### src/rtl/cordic_pkg.sv
// Shared constants and state encoding for the iterative CORDIC sine/cosine engine.
// Reference values are held at 2^-32 resolution and rounded to the requested FRAC.
package cordic_pkg;

    typedef enum logic [1:0] {StIdle, StLoad, StRot, StOut} cordic_state_e;

    function automatic longint scale_round(input longint v, input int unsigned frac);
        if (frac >= 32) begin
            return v <<< (frac - 32);
        end
        return (v + (longint'(1) <<< (31 - frac))) >>> (32 - frac);
    endfunction

    // round(atan(2^-i) * 2^32); beyond i=11 the cubic term is below half an LSB.
    function automatic longint atan_val(input int unsigned i, input int unsigned frac);
        longint v;
        case (i)
            0:  v = 64'sd3373259426;
            1:  v = 64'sd1991351318;
            2:  v = 64'sd1052175346;
            3:  v = 64'sd534100635;
            4:  v = 64'sd268086748;
            5:  v = 64'sd134174063;
            6:  v = 64'sd67103403;
            7:  v = 64'sd33553749;
            8:  v = 64'sd16777131;
            9:  v = 64'sd8388597;
            10: v = 64'sd4194303;
            default: v = (i < 32) ? (longint'(1) <<< (32 - i)) : longint'(0);
        endcase
        return scale_round(v, frac);
    endfunction

    function automatic longint k_val(input int unsigned frac);
        return scale_round(64'sd2608131496, frac);
    endfunction

    function automatic longint pi_val(input int unsigned frac);
        return scale_round(64'sd13493037705, frac);
    endfunction

    function automatic longint pi_half_val(input int unsigned frac);
        return scale_round(64'sd6746518852, frac);
    endfunction

endpackage

### src/rtl/cordic_atan_lut.sv
// Combinational arctangent table: idx -> round(atan(2^-idx) * 2^FRAC), W+2 bits wide.
module cordic_atan_lut
    import cordic_pkg::*;
#(
    parameter int unsigned W    = 32,
    parameter int unsigned FRAC = 16,
    parameter int unsigned ITER = 16,
    localparam int unsigned IW  = $clog2(ITER)
) (
    input  logic [IW-1:0]       idx,
    output logic signed [W+1:0] atan
);

    logic signed [W+1:0] rom [ITER];

    for (genvar g = 0; g < ITER; g++) begin : g_rom
        assign rom[g] = (W+2)'(atan_val(g, FRAC));
    end

    assign atan = rom[idx];

endmodule

### src/rtl/cordic_sincos.sv
// Iterative CORDIC rotation: one micro-rotation per cycle, sine and cosine from one run,
// quadrant fold into [-pi/2, pi/2] and range error for |angle| > pi.
module cordic_sincos
    import cordic_pkg::*;
#(
    parameter int unsigned W    = 32,
    parameter int unsigned FRAC = 16,
    parameter int unsigned ITER = 16
) (
    input  logic                clk,
    input  logic                rst_n,
    input  logic                start,
    input  logic signed [W-1:0] angle,
    output logic                busy,
    output logic                done,
    output logic                err,
    output logic signed [W-1:0] sin_out,
    output logic signed [W-1:0] cos_out
);

    localparam int unsigned IW = $clog2(ITER);
    localparam int unsigned XW = W + 2;
    localparam logic signed [XW-1:0] KVal   = XW'(k_val(FRAC));
    localparam logic signed [XW-1:0] PiVal  = XW'(pi_val(FRAC));
    localparam logic signed [XW-1:0] PiHalf = XW'(pi_half_val(FRAC));
    localparam logic signed [W-1:0]  One    = W'(longint'(1) <<< FRAC);
    localparam logic [IW-1:0]        LastIdx = IW'(ITER - 1);

    cordic_state_e        state;
    logic signed [W-1:0]  angle_q;
    logic signed [XW-1:0] x, y, z;
    logic [IW-1:0]        idx;
    logic                 negate;
    logic                 range_err;

    logic signed [XW-1:0] atan_i, angle_ext, x_shr, y_shr, x_nxt, y_nxt, z_nxt;
    logic signed [W-1:0]  cos_sat, sin_sat;

    function automatic logic signed [W-1:0] sat(input logic signed [W-1:0] t);
        if (t > One) return One;
        if (t < -One) return -One;
        return t;
    endfunction

    cordic_atan_lut #(
        .W   (W),
        .FRAC(FRAC),
        .ITER(ITER)
    ) u_lut (
        .idx (idx),
        .atan(atan_i)
    );

    always_comb begin
        angle_ext = XW'(angle_q);
        x_shr     = x >>> idx;
        y_shr     = y >>> idx;
        if (!z[XW-1]) begin
            x_nxt = x - y_shr;
            y_nxt = y + x_shr;
            z_nxt = z - atan_i;
        end else begin
            x_nxt = x + y_shr;
            y_nxt = y - x_shr;
            z_nxt = z + atan_i;
        end
        cos_sat = sat(x[W-1:0]);
        sin_sat = sat(y[W-1:0]);
    end

    always_ff @(posedge clk or negedge rst_n) begin
        if (!rst_n) begin
            state     <= StIdle;
            angle_q   <= '0;
            x         <= '0;
            y         <= '0;
            z         <= '0;
            idx       <= '0;
            negate    <= 1'b0;
            range_err <= 1'b0;
            busy      <= 1'b0;
            done      <= 1'b0;
            err       <= 1'b0;
            sin_out   <= '0;
            cos_out   <= '0;
        end else begin
            done <= 1'b0;
            unique case (state)
                StIdle: begin
                    // The done cycle is still IDLE; a start there must not be taken.
                    if (start && !done) begin
                        angle_q <= angle;
                        busy    <= 1'b1;
                        state   <= StLoad;
                    end
                end
                StLoad: begin
                    idx <= '0;
                    if (angle_ext > PiVal || angle_ext < -PiVal) begin
                        range_err <= 1'b1;
                        negate    <= 1'b0;
                        x         <= '0;
                        y         <= '0;
                        z         <= '0;
                        state     <= StOut;
                    end else begin
                        range_err <= 1'b0;
                        x         <= KVal;
                        y         <= '0;
                        if (angle_ext > PiHalf) begin
                            z      <= angle_ext - PiVal;
                            negate <= 1'b1;
                        end else if (angle_ext < -PiHalf) begin
                            z      <= angle_ext + PiVal;
                            negate <= 1'b1;
                        end else begin
                            z      <= angle_ext;
                            negate <= 1'b0;
                        end
                        state <= StRot;
                    end
                end
                StRot: begin
                    x   <= x_nxt;
                    y   <= y_nxt;
                    z   <= z_nxt;
                    idx <= idx + IW'(1);
                    if (idx == LastIdx) begin
                        state <= StOut;
                    end
                end
                StOut: begin
                    err <= range_err;
                    if (range_err) begin
                        sin_out <= '0;
                        cos_out <= '0;
                    end else begin
                        sin_out <= negate ? -sin_sat : sin_sat;
                        cos_out <= negate ? -cos_sat : cos_sat;
                    end
                    done  <= 1'b1;
                    busy  <= 1'b0;
                    state <= StIdle;
                end
                default: state <= StIdle;
            endcase
        end
    end

endmodule

### config.mk
export PLATFORM = asap7
export DESIGN_NAME = cordic_sincos
export DESIGN_NICKNAME = d
export VERILOG_FILES = /design/src/rtl/cordic_pkg.sv /design/src/rtl/cordic_atan_lut.sv /design/src/rtl/cordic_sincos.sv
export SDC_FILE = /design/constraint.sdc
export NUM_CORES = 1
export LEC_CHECK = 0
export BUFFER_PORTS_ARGS = -buffer_cell BUFx2_ASAP7_75t_R
export CAP_MARGIN = 25
export CORE_MARGIN = 1.5
export CORE_UTILIZATION = 32
export CORNER = TC
export DETAILED_ROUTE_END_ITERATION = 7
export GPL_TIMING_DRIVEN = 1
export PLACE_DENSITY = 0.56
export SLEW_MARGIN = 20
export SYNTH_ARGS = -nofsm -noshare
export SYNTH_HDL_FRONTEND = slang
export SYNTH_HIERARCHICAL = 1
export SYNTH_MINIMUM_KEEP_SIZE = 0
export SYNTH_SLANG_ARGS = --single-unit
### constraint.sdc
# times in ps, capacitances in fF
create_clock -name clk -period 3210 [get_ports clk]
set_input_delay 160.5 -clock clk [delete_from_list [all_inputs] [get_ports clk]]
set_output_delay 160.5 -clock clk [all_outputs]
set_load 1 [all_outputs]
==> flow_metrics.env, run 1 <==
export IMPL_grt_max_degree=191
export IMPL_cts_resized=0
export IMPL_htreeDepth=4
export IMPL_async_flop_share=1.00
export IMPL_fp_coreArea_um2=1340
export IMPL_period_minus_slack_ps=1131
export IMPL_slowest_delay_ps=88
export IMPL_io_pins=102
export IMPL_m2_length_mm=5.00
export IMPL_antenna_left=0
export IMPL_min_to="sin_out[15]"
export IMPL_drt_pass1_iter_count=6
export IMPL_synth_comb_area_leader="compound AO/OA/AOI/OAI gates"
export IMPL_fmax_ghz=0.884
export IMPL_synth_seq_area_share=0.158
export IMPL_critPathSlowestCell="OR5x1"
export IMPL_io_buffers=101
export IMPL_setup_viol=0
export IMPL_final_common_cell="AO21x1"
export IMPL_syn_inst=3652
export IMPL_nets=3709
export IMPL_timing_rr_end="z[33]"
export IMPL_yosys_warnings=33
export IMPL_synth_simple_area_share=0.307
export IMPL_grtUsagem2=0.222
export IMPL_drive_gt1_frac=0.361
export IMPL_die_h_um=39.8
export IMPL_use_m3=0.187
export IMPL_max_slew_margin=0.234
export IMPL_cts_buffers=17
export IMPL_cts_max_path_buffers=2
export IMPL_maxCapViolations=0
export IMPL_die_area_um2=1590
export IMPL_grt_busiest_layer="M2"
export IMPL_crit_required_ps=3277
export IMPL_grt_pass1_wl_mm=18.3
export IMPL_synth_compound_area_frac=0.334
export IMPL_cp_max_fo=64
export IMPL_synth_cell_types=57
export IMPL_clkTransAtPathRegs_ps=19
export IMPL_clock_sinks=181
export IMPL_synth_fa_ha_area_frac=0.0163
export IMPL_place_congestion=0.599
export IMPL_critical_path_arrival_ps=1198
export IMPL_synth_area_per_cell_um2=0.119
export IMPL_timing_rr_start="idx[2]"
export IMPL_fill_cells=6455
export IMPL_drt_total_wl_mm=12.6
export IMPL_wl_m4_mm=1.27
export IMPL_grt_use_total=0.0918
export IMPL_drt_iter0_drc=1016
export IMPL_dpl_hpwl_mm=9.40
export IMPL_tns_ps=0
export IMPL_ys_flop_type="DFFASRHQNx1"
export IMPL_start_util=0.324
export IMPL_mostFrequentLayoutCells="AO21x1, NAND2x1, XNOR2x2"
export IMPL_worstSetupEndpointType="flop"
export IMPL_grt_pass1_vias=30500
export IMPL_worst_pin_slew_ps=245
export IMPL_crit_type="flop to flop"
export IMPL_finClkSkew_ps=16.6
export IMPL_globalRoutem4Util=0.0239
export IMPL_cts_setup_buffers=0
export IMPL_n_antenna_cell=0
export IMPL_ctsHoldBuffers=0
export IMPL_hp_class="flop to flop"
export IMPL_insertion_delay_ps=95
export IMPL_cp_common_cell="XNOR2x2"
export IMPL_syn2layout_area_growth_pct=2.76
export IMPL_grt_overflow=0
export IMPL_route_m3_wl_mm=6.16
export IMPL_rsz0062_at_grt="no"
export IMPL_maxSlewViolCount=0
export IMPL_drc=0
export IMPL_die_w_um=39.8
export IMPL_cts_tree="done"
export IMPL_wl_per_cell_um=3.14
export IMPL_syn_area_um2=434
export IMPL_synth_ff_latch_count=181
export IMPL_ff2ff_path_depth=25
export IMPL_cts_root_buf="BUFx8"
export IMPL_routed_via_density=9.11
export IMPL_min_period_over_period=0.352
export IMPL_min_path_cells=1
export IMPL_synth_xor_area_frac=0.102
export IMPL_start_kind="flop"
export IMPL_rrSetupSlack_ps=2079
export IMPL_vias=36600
export IMPL_status="finished, final reports clean"
export IMPL_hold_violations=0
export IMPL_placementRows=135
export IMPL_min_delay_start="sin_out[15]"
-- critical path, delay by kind of cell (launching register included) --
kind,cells,cell delay (ps)
xor gates and xnor gates,4,147
and+or+nand+nor,10,495
adders and majority gates,4,110
DFF,1,61
AOI/OAI and AO/OA,4,132
buffers and inverters,3,142
-- stage by stage --
step | hold slack (ps) | cells | setup slack, ps | area [µm²] | utilization
after floorplan | 54.8 | 3849 | 2091 | 442 | -
after detailed placement | 56.9 | 3985 | 2088 | 436 | 0.325
after global placement | 56.7 | 3985 | 2092 | 436 | 0.325
after global routing | 58.3 | 4020 | 2052 | 446 | 0.333
final | 56.0 | 4020 | 2079 | 446 | 0.333
after CTS | 56.5 | 4017 | 2083 | 445 | 0.332
-- synthesized netlist by cell type (all sizes together), types with 33 or more instances --
library cell / instances / area [µm²]
BUF: 329 / 26.1
AO21: 269 / 23.5
NAND2: 226 / 19.8
XNOR2: 223 / 35.8
OR3: 219 / 19.2
INV: 211 / 9.40
OA21: 209 / 21.3
OA211: 208 / 24.3
AND3: 185 / 16.2
DFFASRHQN: 181 / 68.6
AND2: 179 / 15.8
NOR2: 168 / 14.8
OR4: 116 / 11.8
OR2: 110 / 9.62
OAI21: 82 / 9.56
AOI21: 79 / 9.21
AND4: 63 / 6.47
AO22: 54 / 7.10
XOR2: 52 / 8.34
AO221: 48 / 7.03
MAJ: 46 / 6.04
OR5: 45 / 5.25
AO32: 44 / 5.13
OA31: 41 / 8.97
NOR3: 36 / 5.77
AOI211: 35 / 6.12
NAND3: 33 / 5.29
-- flip-flops by register name, indices dropped and copies added (netlist names) --
signal and cells:
negate 1, range_err 1, sin_out 18, angle_q 32, state 2, busy 1, y 34, idx 4
z 34, done 1, err 1, cos_out 18, x 34
-- layout make-up --
type / instances / area [µm²] / share of cell area
Multi-Input combinational cell: 2929 / 330 / 0.739
Tap cell: 338 / 9.86 / 0.0221
Inverter: 211 / 9.48 / 0.0213
Tie cell: 199 / 8.70 / 0.0195
Timing Repair Buffer: 130 / 11.3 / 0.0254
Sequential cell: 181 / 68.6 / 0.154
Clock buffer: 19 / 5.69 / 0.0128
Clock inverter: 13 / 2.52 / 0.00566
-- worst max path at each step --
stage            from  endpoint  depth (start not counted)
6_report       idx[2]     z[33]                         25
2_1_floorplan  idx[2]     z[33]                         33
5_1_grt        idx[2]     z[33]                         25
3_5_place_dp   idx[2]     z[33]                         25
4_1_cts        idx[0]     z[33]                         24
3_3_place_gp   idx[0]     z[33]                         24
-- kinds of logic (layout without fill, tap and decap cells) --
| family | after synthesis | after routing |
|---|---|---|
| and+or+nand+nor | 1409 | 1409 |
| other | 2 | 199 |
| buffers and inverters | 540 | 373 |
| adders and majority gates | 51 | 51 |
| xor gates and xnor gates | 275 | 275 |
| DFF | 181 | 181 |
| AOI/OAI and AO/OA | 1194 | 1194 |
-- per-layer routing --
| metal | vias up | share of wire |
|---|---|---|
| M1 | 13300 | - |
| M2 | 20900 | 0.40 |
| M3 | 2269 | 0.49 |
| M4 | 174 | 0.10 |
| M5 | 0 | 0.014 |
| M6 | 0 | 0 |
| M7 | - | 0 |
Power of run 1 is left out: the tool's default activity adds up to more than one toggle a clock period on the data nets, which glitch-free logic cannot reach.
==> run 2, diff against run 1 <==
==> constraint.sdc (replaced) <==
# times in ps, capacitances in fF
create_clock -name clk -period 1118 [get_ports clk]
set_input_delay 55.9 -clock clk [delete_from_list [all_inputs] [get_ports clk]]
set_output_delay 55.9 -clock clk [all_outputs]
set_load 1 [all_outputs]
==> run 2 against run 1 <==
  * Clock skew shrank 3.4 ps
  * Design area is 1.2% higher
  * Die area is the same
  * Critical path type unchanged
  * Fmax increased by 7.2%
==> flow_metrics.env, run 2 (synthesized netlist as in run 1, its figures left out) <==
export IMPL_cts_resized=0
export IMPL_slowest_delay_ps=91
export IMPL_syn2layout_area_growth_pct=4.04
export IMPL_grt_overflow=0
export IMPL_status="finished, final reports clean"
export IMPL_cp_common_cell="OR4x1"
export IMPL_final_common_cell="AO21x1"
export IMPL_min_path_cells=4
export IMPL_nets=3781
export IMPL_clock_sinks=181
export IMPL_setup_viol=0
export IMPL_rsz0062_at_grt="no"
export IMPL_max_slew_margin=0.165
export IMPL_crit_type="flop to flop"
export IMPL_timing_rr_start="idx[1]"
export IMPL_cts_buffers=17
export IMPL_n_antenna_cell=0
export IMPL_dpl_hpwl_mm=9.51
export IMPL_drive_gt1_frac=0.373
export IMPL_biggestRegsByFlops="x: 34 flops, y: 34 flops, z: 34 flops"
export IMPL_fill_cells=6617
export IMPL_multiInputGateArea_um2=330
export IMPL_worst_pin_slew_ps=267
export IMPL_timing_rr_end="y[29]"
export IMPL_cp_cell_sequence="BUFx10, BUFx24, BUFx24, OA211x2, AO21x1, AO22x1, OR4x1, OR4x1, BUFx3, OA22x2, NOR3x1, AND3x1, NAND3x1, OR4x1, NAND3x1, AO221x1, AO221x1, XNOR2x2, AO22x1"
export IMPL_fmax_ghz=0.948
export IMPL_die_area_um2=1590
export IMPL_ff2ff_path_depth=19
export IMPL_io_pins=102
export IMPL_finClkSkew_ps=13.2
export IMPL_critPathSlowestCell="OR4x1"
export IMPL_hold_violations=0
export IMPL_drt_iter0_drc=1115
export IMPL_cts_setup_buffers=0
export IMPL_rrSetupSlack_ps=63
export IMPL_grt_pass1_wl_mm=18.6
export IMPL_cts_tree="done"
export IMPL_period_minus_slack_ps=1055
export IMPL_cts_root_buf="BUFx8"
export IMPL_placementRows=135
export IMPL_maxSlewViolCount=0
export IMPL_cts_max_path_buffers=2
export IMPL_dp_slack_ps=101
export IMPL_critical_path_top_delay_family="simple AND/OR/NAND/NOR gates"
export IMPL_ctsHoldBuffers=67
export IMPL_min_to="state[0]"
export IMPL_cp_max_fo=128
export IMPL_start_util=0.324
export IMPL_antenna_left=0
export IMPL_io_buffers=101
export IMPL_stdcell_count=4092
export IMPL_fp_coreArea_um2=1340
export IMPL_place_inst=3993
export IMPL_min_delay_start="start"
export IMPL_die_w_um=39.8
export IMPL_worstSetupEndpointType="flop"
export IMPL_htreeDepth=4
export IMPL_path_buf_inv=4
export IMPL_hp_class="input pin to flop"
export IMPL_layout_setup_ws_ps=63.0
export IMPL_drt_total_wl_mm=12.8
export IMPL_whs_ps=13.7
export IMPL_vias=36800
export IMPL_critical_path_arrival_ps=1137
export IMPL_crit_required_ps=1200
export IMPL_clkTransAtPathRegs_ps=18
export IMPL_grt_use_total=0.0933
export IMPL_mostFrequentLayoutCells="AO21x1, NAND2x1, XNOR2x2"
export IMPL_die_h_um=39.8
export IMPL_grt_max_degree=129
export IMPL_start_kind="flop"
export IMPL_place_congestion=0.608
export IMPL_min_period_over_period=0.944
export IMPL_drt_pass1_iter_count=4
export IMPL_seq_area_um2=68.6
export IMPL_maxCapViolations=0
export IMPL_insertion_delay_ps=93
export IMPL_tns_ps=0
export IMPL_grt_pass1_vias=31000
export IMPL_routed_via_density=8.99
export IMPL_drc=0
export IMPL_wl_per_cell_um=3.13
==> run 2: cell types whose count changed in the layout (fill, tap and decap cells not counted), sizes merged <==
cell     before  now
BUF         149  220
CKINVDC       4    7
INV         220  218
==> run 2: worst max-delay path by stage <==
stage,from,to,cells past startpoint
2_1_floorplan,idx[2],z[33],33
3_3_place_gp,idx[2],z[33],24
3_5_place_dp,idx[2],z[33],24
4_1_cts,idx[2],z[33],24
5_1_grt,idx[2],z[33],24
6_report,idx[1],y[29],19
==> run 2: tightest hold or removal path: stages <==
cell and delay, ps:
BUFx2 18, AND3x1 19, NOR2x1 11, AOI21x1 10
==> run 2: cell type report <==
| type | count | share of cell area |
|---|---|---|
| clock buffers | 18 | 0.0119 |
| clock inverters | 14 | 0.00730 |
| inverters | 211 | 0.0210 |
| multi-input cells | 2929 | 0.730 |
| flip-flops and latches | 181 | 0.152 |
| well taps | 338 | 0.0218 |
| tie cells | 199 | 0.0193 |
| repair buffers | 202 | 0.0364 |
==> run 2: per-stage QoR <==
stage	area, µm²	util
2_1_floorplan	442	-
3_3_place_gp	437	0.326
3_5_place_dp	438	0.327
4_1_cts	451	0.337
5_1_grt	451	0.337
6_report	451	0.337
==> run 2: routing by layer <==
layer | vias to the layer above | wire, µm | track usage
M7 | - | 0 | 0
M6 | 0 | 0 | 0
M5 | 0 | 180 | 0.0126
M4 | 141 | 1340 | 0.0227
M3 | 2246 | 6280 | 0.191
M2 | 21000 | 5000 | 0.226
M1 | 13400 | - | -
Power of run 2 is left out for the same reason.
==> run 3, diff against run 2 <==
--- a/config.mk
+++ b/config.mk
@@ -7,6 +7,7 @@
 export LEC_CHECK = 0
 export BUFFER_PORTS_ARGS = -buffer_cell BUFx2_ASAP7_75t_R
 export CAP_MARGIN = 25
+export CORE_ASPECT_RATIO = 0.9
 export CORE_MARGIN = 1.5
 export CORE_UTILIZATION = 32
 export CORNER = TC
==> constraint.sdc (replaced) <==
# times in ps, capacitances in fF
create_clock -name clk -period 1275 [get_ports clk]
set_input_delay 63.75 -clock clk [delete_from_list [all_inputs] [get_ports clk]]
set_output_delay 63.75 -clock clk [all_outputs]
set_load 1 [all_outputs]
==> run 3 against run 2 <==
  * Fmax decreased by 2.9%
  * Sequential cell count unchanged
  * Final cell count decreased by 1.3%
  * First-iteration DRC count decreased by 5.6%
  * Critical path type unchanged
  * Critical endpoint is now z[33]
==> flow_metrics.env, run 3 (synthesized netlist as in run 1, its figures left out) <==
export IMPL_fmax_ghz=0.921
export IMPL_htreeDepth=4
export IMPL_crit_type="flop to flop"
export IMPL_period_minus_slack_ps=1086
export IMPL_biggestRegsByFlops="x: 34 flops, y: 34 flops, z: 34 flops"
export IMPL_cts_tree="done"
export IMPL_cts_max_path_buffers=2
export IMPL_final_area_um2=447
export IMPL_cts_root_buf="BUFx8"
export IMPL_antenna_left=0
export IMPL_die_w_um=41.8
export IMPL_dpl_instance_area_um2=436
export IMPL_n_antenna_cell=0
export IMPL_timing_rr_start="idx[2]"
export IMPL_io_buffers=101
export IMPL_clock_sinks=181
export IMPL_crit_required_ps=1343
export IMPL_routed_via_density=9.09
export IMPL_start_kind="flop"
export IMPL_slowest_delay_ps=89
export IMPL_path_depth=24
export IMPL_drt_iter0_drc=1053
export IMPL_io_pins=102
export IMPL_maxSlewViolCount=0
export IMPL_worst_pin_slew_ps=274
export IMPL_min_period_over_period=0.852
export IMPL_cp_common_cell="XNOR2x2"
export IMPL_setup_viol=0
export IMPL_start_util=0.324
export IMPL_critPathSlowestCell="DFFASRHQNx1"
export IMPL_endpoint="z[33]"
export IMPL_dpl_hpwl_mm=9.37
export IMPL_maxCapViolations=0
export IMPL_cts_setup_buffers=0
export IMPL_critical_path_top_delay_family="simple AND/OR/NAND/NOR gates"
export IMPL_drc=0
export IMPL_rsz0062_at_grt="no"
export IMPL_drt_pass1_iter_count=4
export IMPL_ctsHoldBuffers=35
export IMPL_wl_per_cell_um=3.12
export IMPL_critical_path_arrival_ps=1154
export IMPL_vias=36700
export IMPL_placementRows=128
export IMPL_hold_violations=0
export IMPL_path_buf_inv=2
export IMPL_grt_use_total=0.0916
export IMPL_mostFrequentLayoutCells="AO21x1, NAND2x1, XNOR2x2"
export IMPL_hp_class="input pin to async pin"
export IMPL_rrSetupSlack_ps=189
export IMPL_cts_resized=0
export IMPL_drive_gt1_frac=0.367
export IMPL_ff2ff_path_depth=24
export IMPL_clkTransAtPathRegs_ps=18
export IMPL_insertion_delay_ps=97
export IMPL_fp_coreArea_um2=1340
export IMPL_worstSetupEndpointType="flop"
export IMPL_cts_buffers=17
export IMPL_grt_pass1_wl_mm=18.4
export IMPL_startpoint="idx[2]"
export IMPL_final_common_cell="AO21x1"
export IMPL_place_congestion=0.608
export IMPL_grt_pass1_vias=30700
export IMPL_syn2layout_area_growth_pct=3.11
export IMPL_place_inst=3969
export IMPL_cp_max_fo=27
export IMPL_die_h_um=37.9
export IMPL_drt_total_wl_mm=12.6
export IMPL_stdcell_count=4038
export IMPL_tns_ps=0
export IMPL_timing_rr_end="z[33]"
export IMPL_die_area_um2=1590
export IMPL_finClkSkew_ps=20.3
export IMPL_status="finished, final reports clean"
export IMPL_grt_max_degree=149
export IMPL_post_route_util=0.334
export IMPL_cp_cell_sequence="INVx2, NOR2x1, AND2x4, OR3x1, OR5x1, OR5x1, OR5x1, AND2x2, XNOR2x2, XNOR2x2, OR4x1, OR2x2, OA211x2, OA21x2, OR4x1, OA211x2, MAJx2, MAJx2, FAx1, INVx1, FAx1, XNOR2x2, XNOR2x2, AO221x1"
export IMPL_grt_overflow=0
export IMPL_max_slew_margin=0.142
export IMPL_nets=3744
-- run 3: stage by stage --
| stage | worst slack [ps] | hold WS (ps) |
|---|---|---|
| after detailed placement | 200 | 57.1 |
| after global routing | 155 | 5.31 |
| after global placement | 206 | 56.6 |
| after CTS | 199 | 0.338 |
| after floorplan | 156 | 42.6 |
| final | 189 | 10.3 |
-- run 3: worst min-delay path by stage --
stage | endpoint | cells after the start
2_1_floorplan | angle_q[0] | 0
3_3_place_gp | cos_out[0] | 1
3_5_place_dp | cos_out[3] | 1
4_1_cts | x[3] | 3
5_1_grt | angle_q[9] | 3
6_report | cos_out[21] | 3
-- run 3: worst min-delay path: stages --
cell,delay [ps]
BUFx2,13
BUFx2,16
BUFx5,30
-- run 3: routing by layer --
layer	routed length (µm)	up-vias	track usage
M4	1310	129	0.0269
M3	5830	2251	0.176
M6	1	0	0
M1	-	13300	-
M7	0	-	0
M5	127	2	0.0104
M2	5320	21000	0.232
-- run 3: final cells by class --
cell class	count	area, µm²
Multi-Input combinational cell	2929	330
Fill cell	6496	893
Tap cell	321	9.36
Tie cell	199	8.70
Clock buffer	20	5.73
Sequential cell	181	68.6
Inverter	211	9.48
Clock inverter	12	2.19
Timing Repair Buffer	165	13.7
Power of run 3 is left out for the same reason.
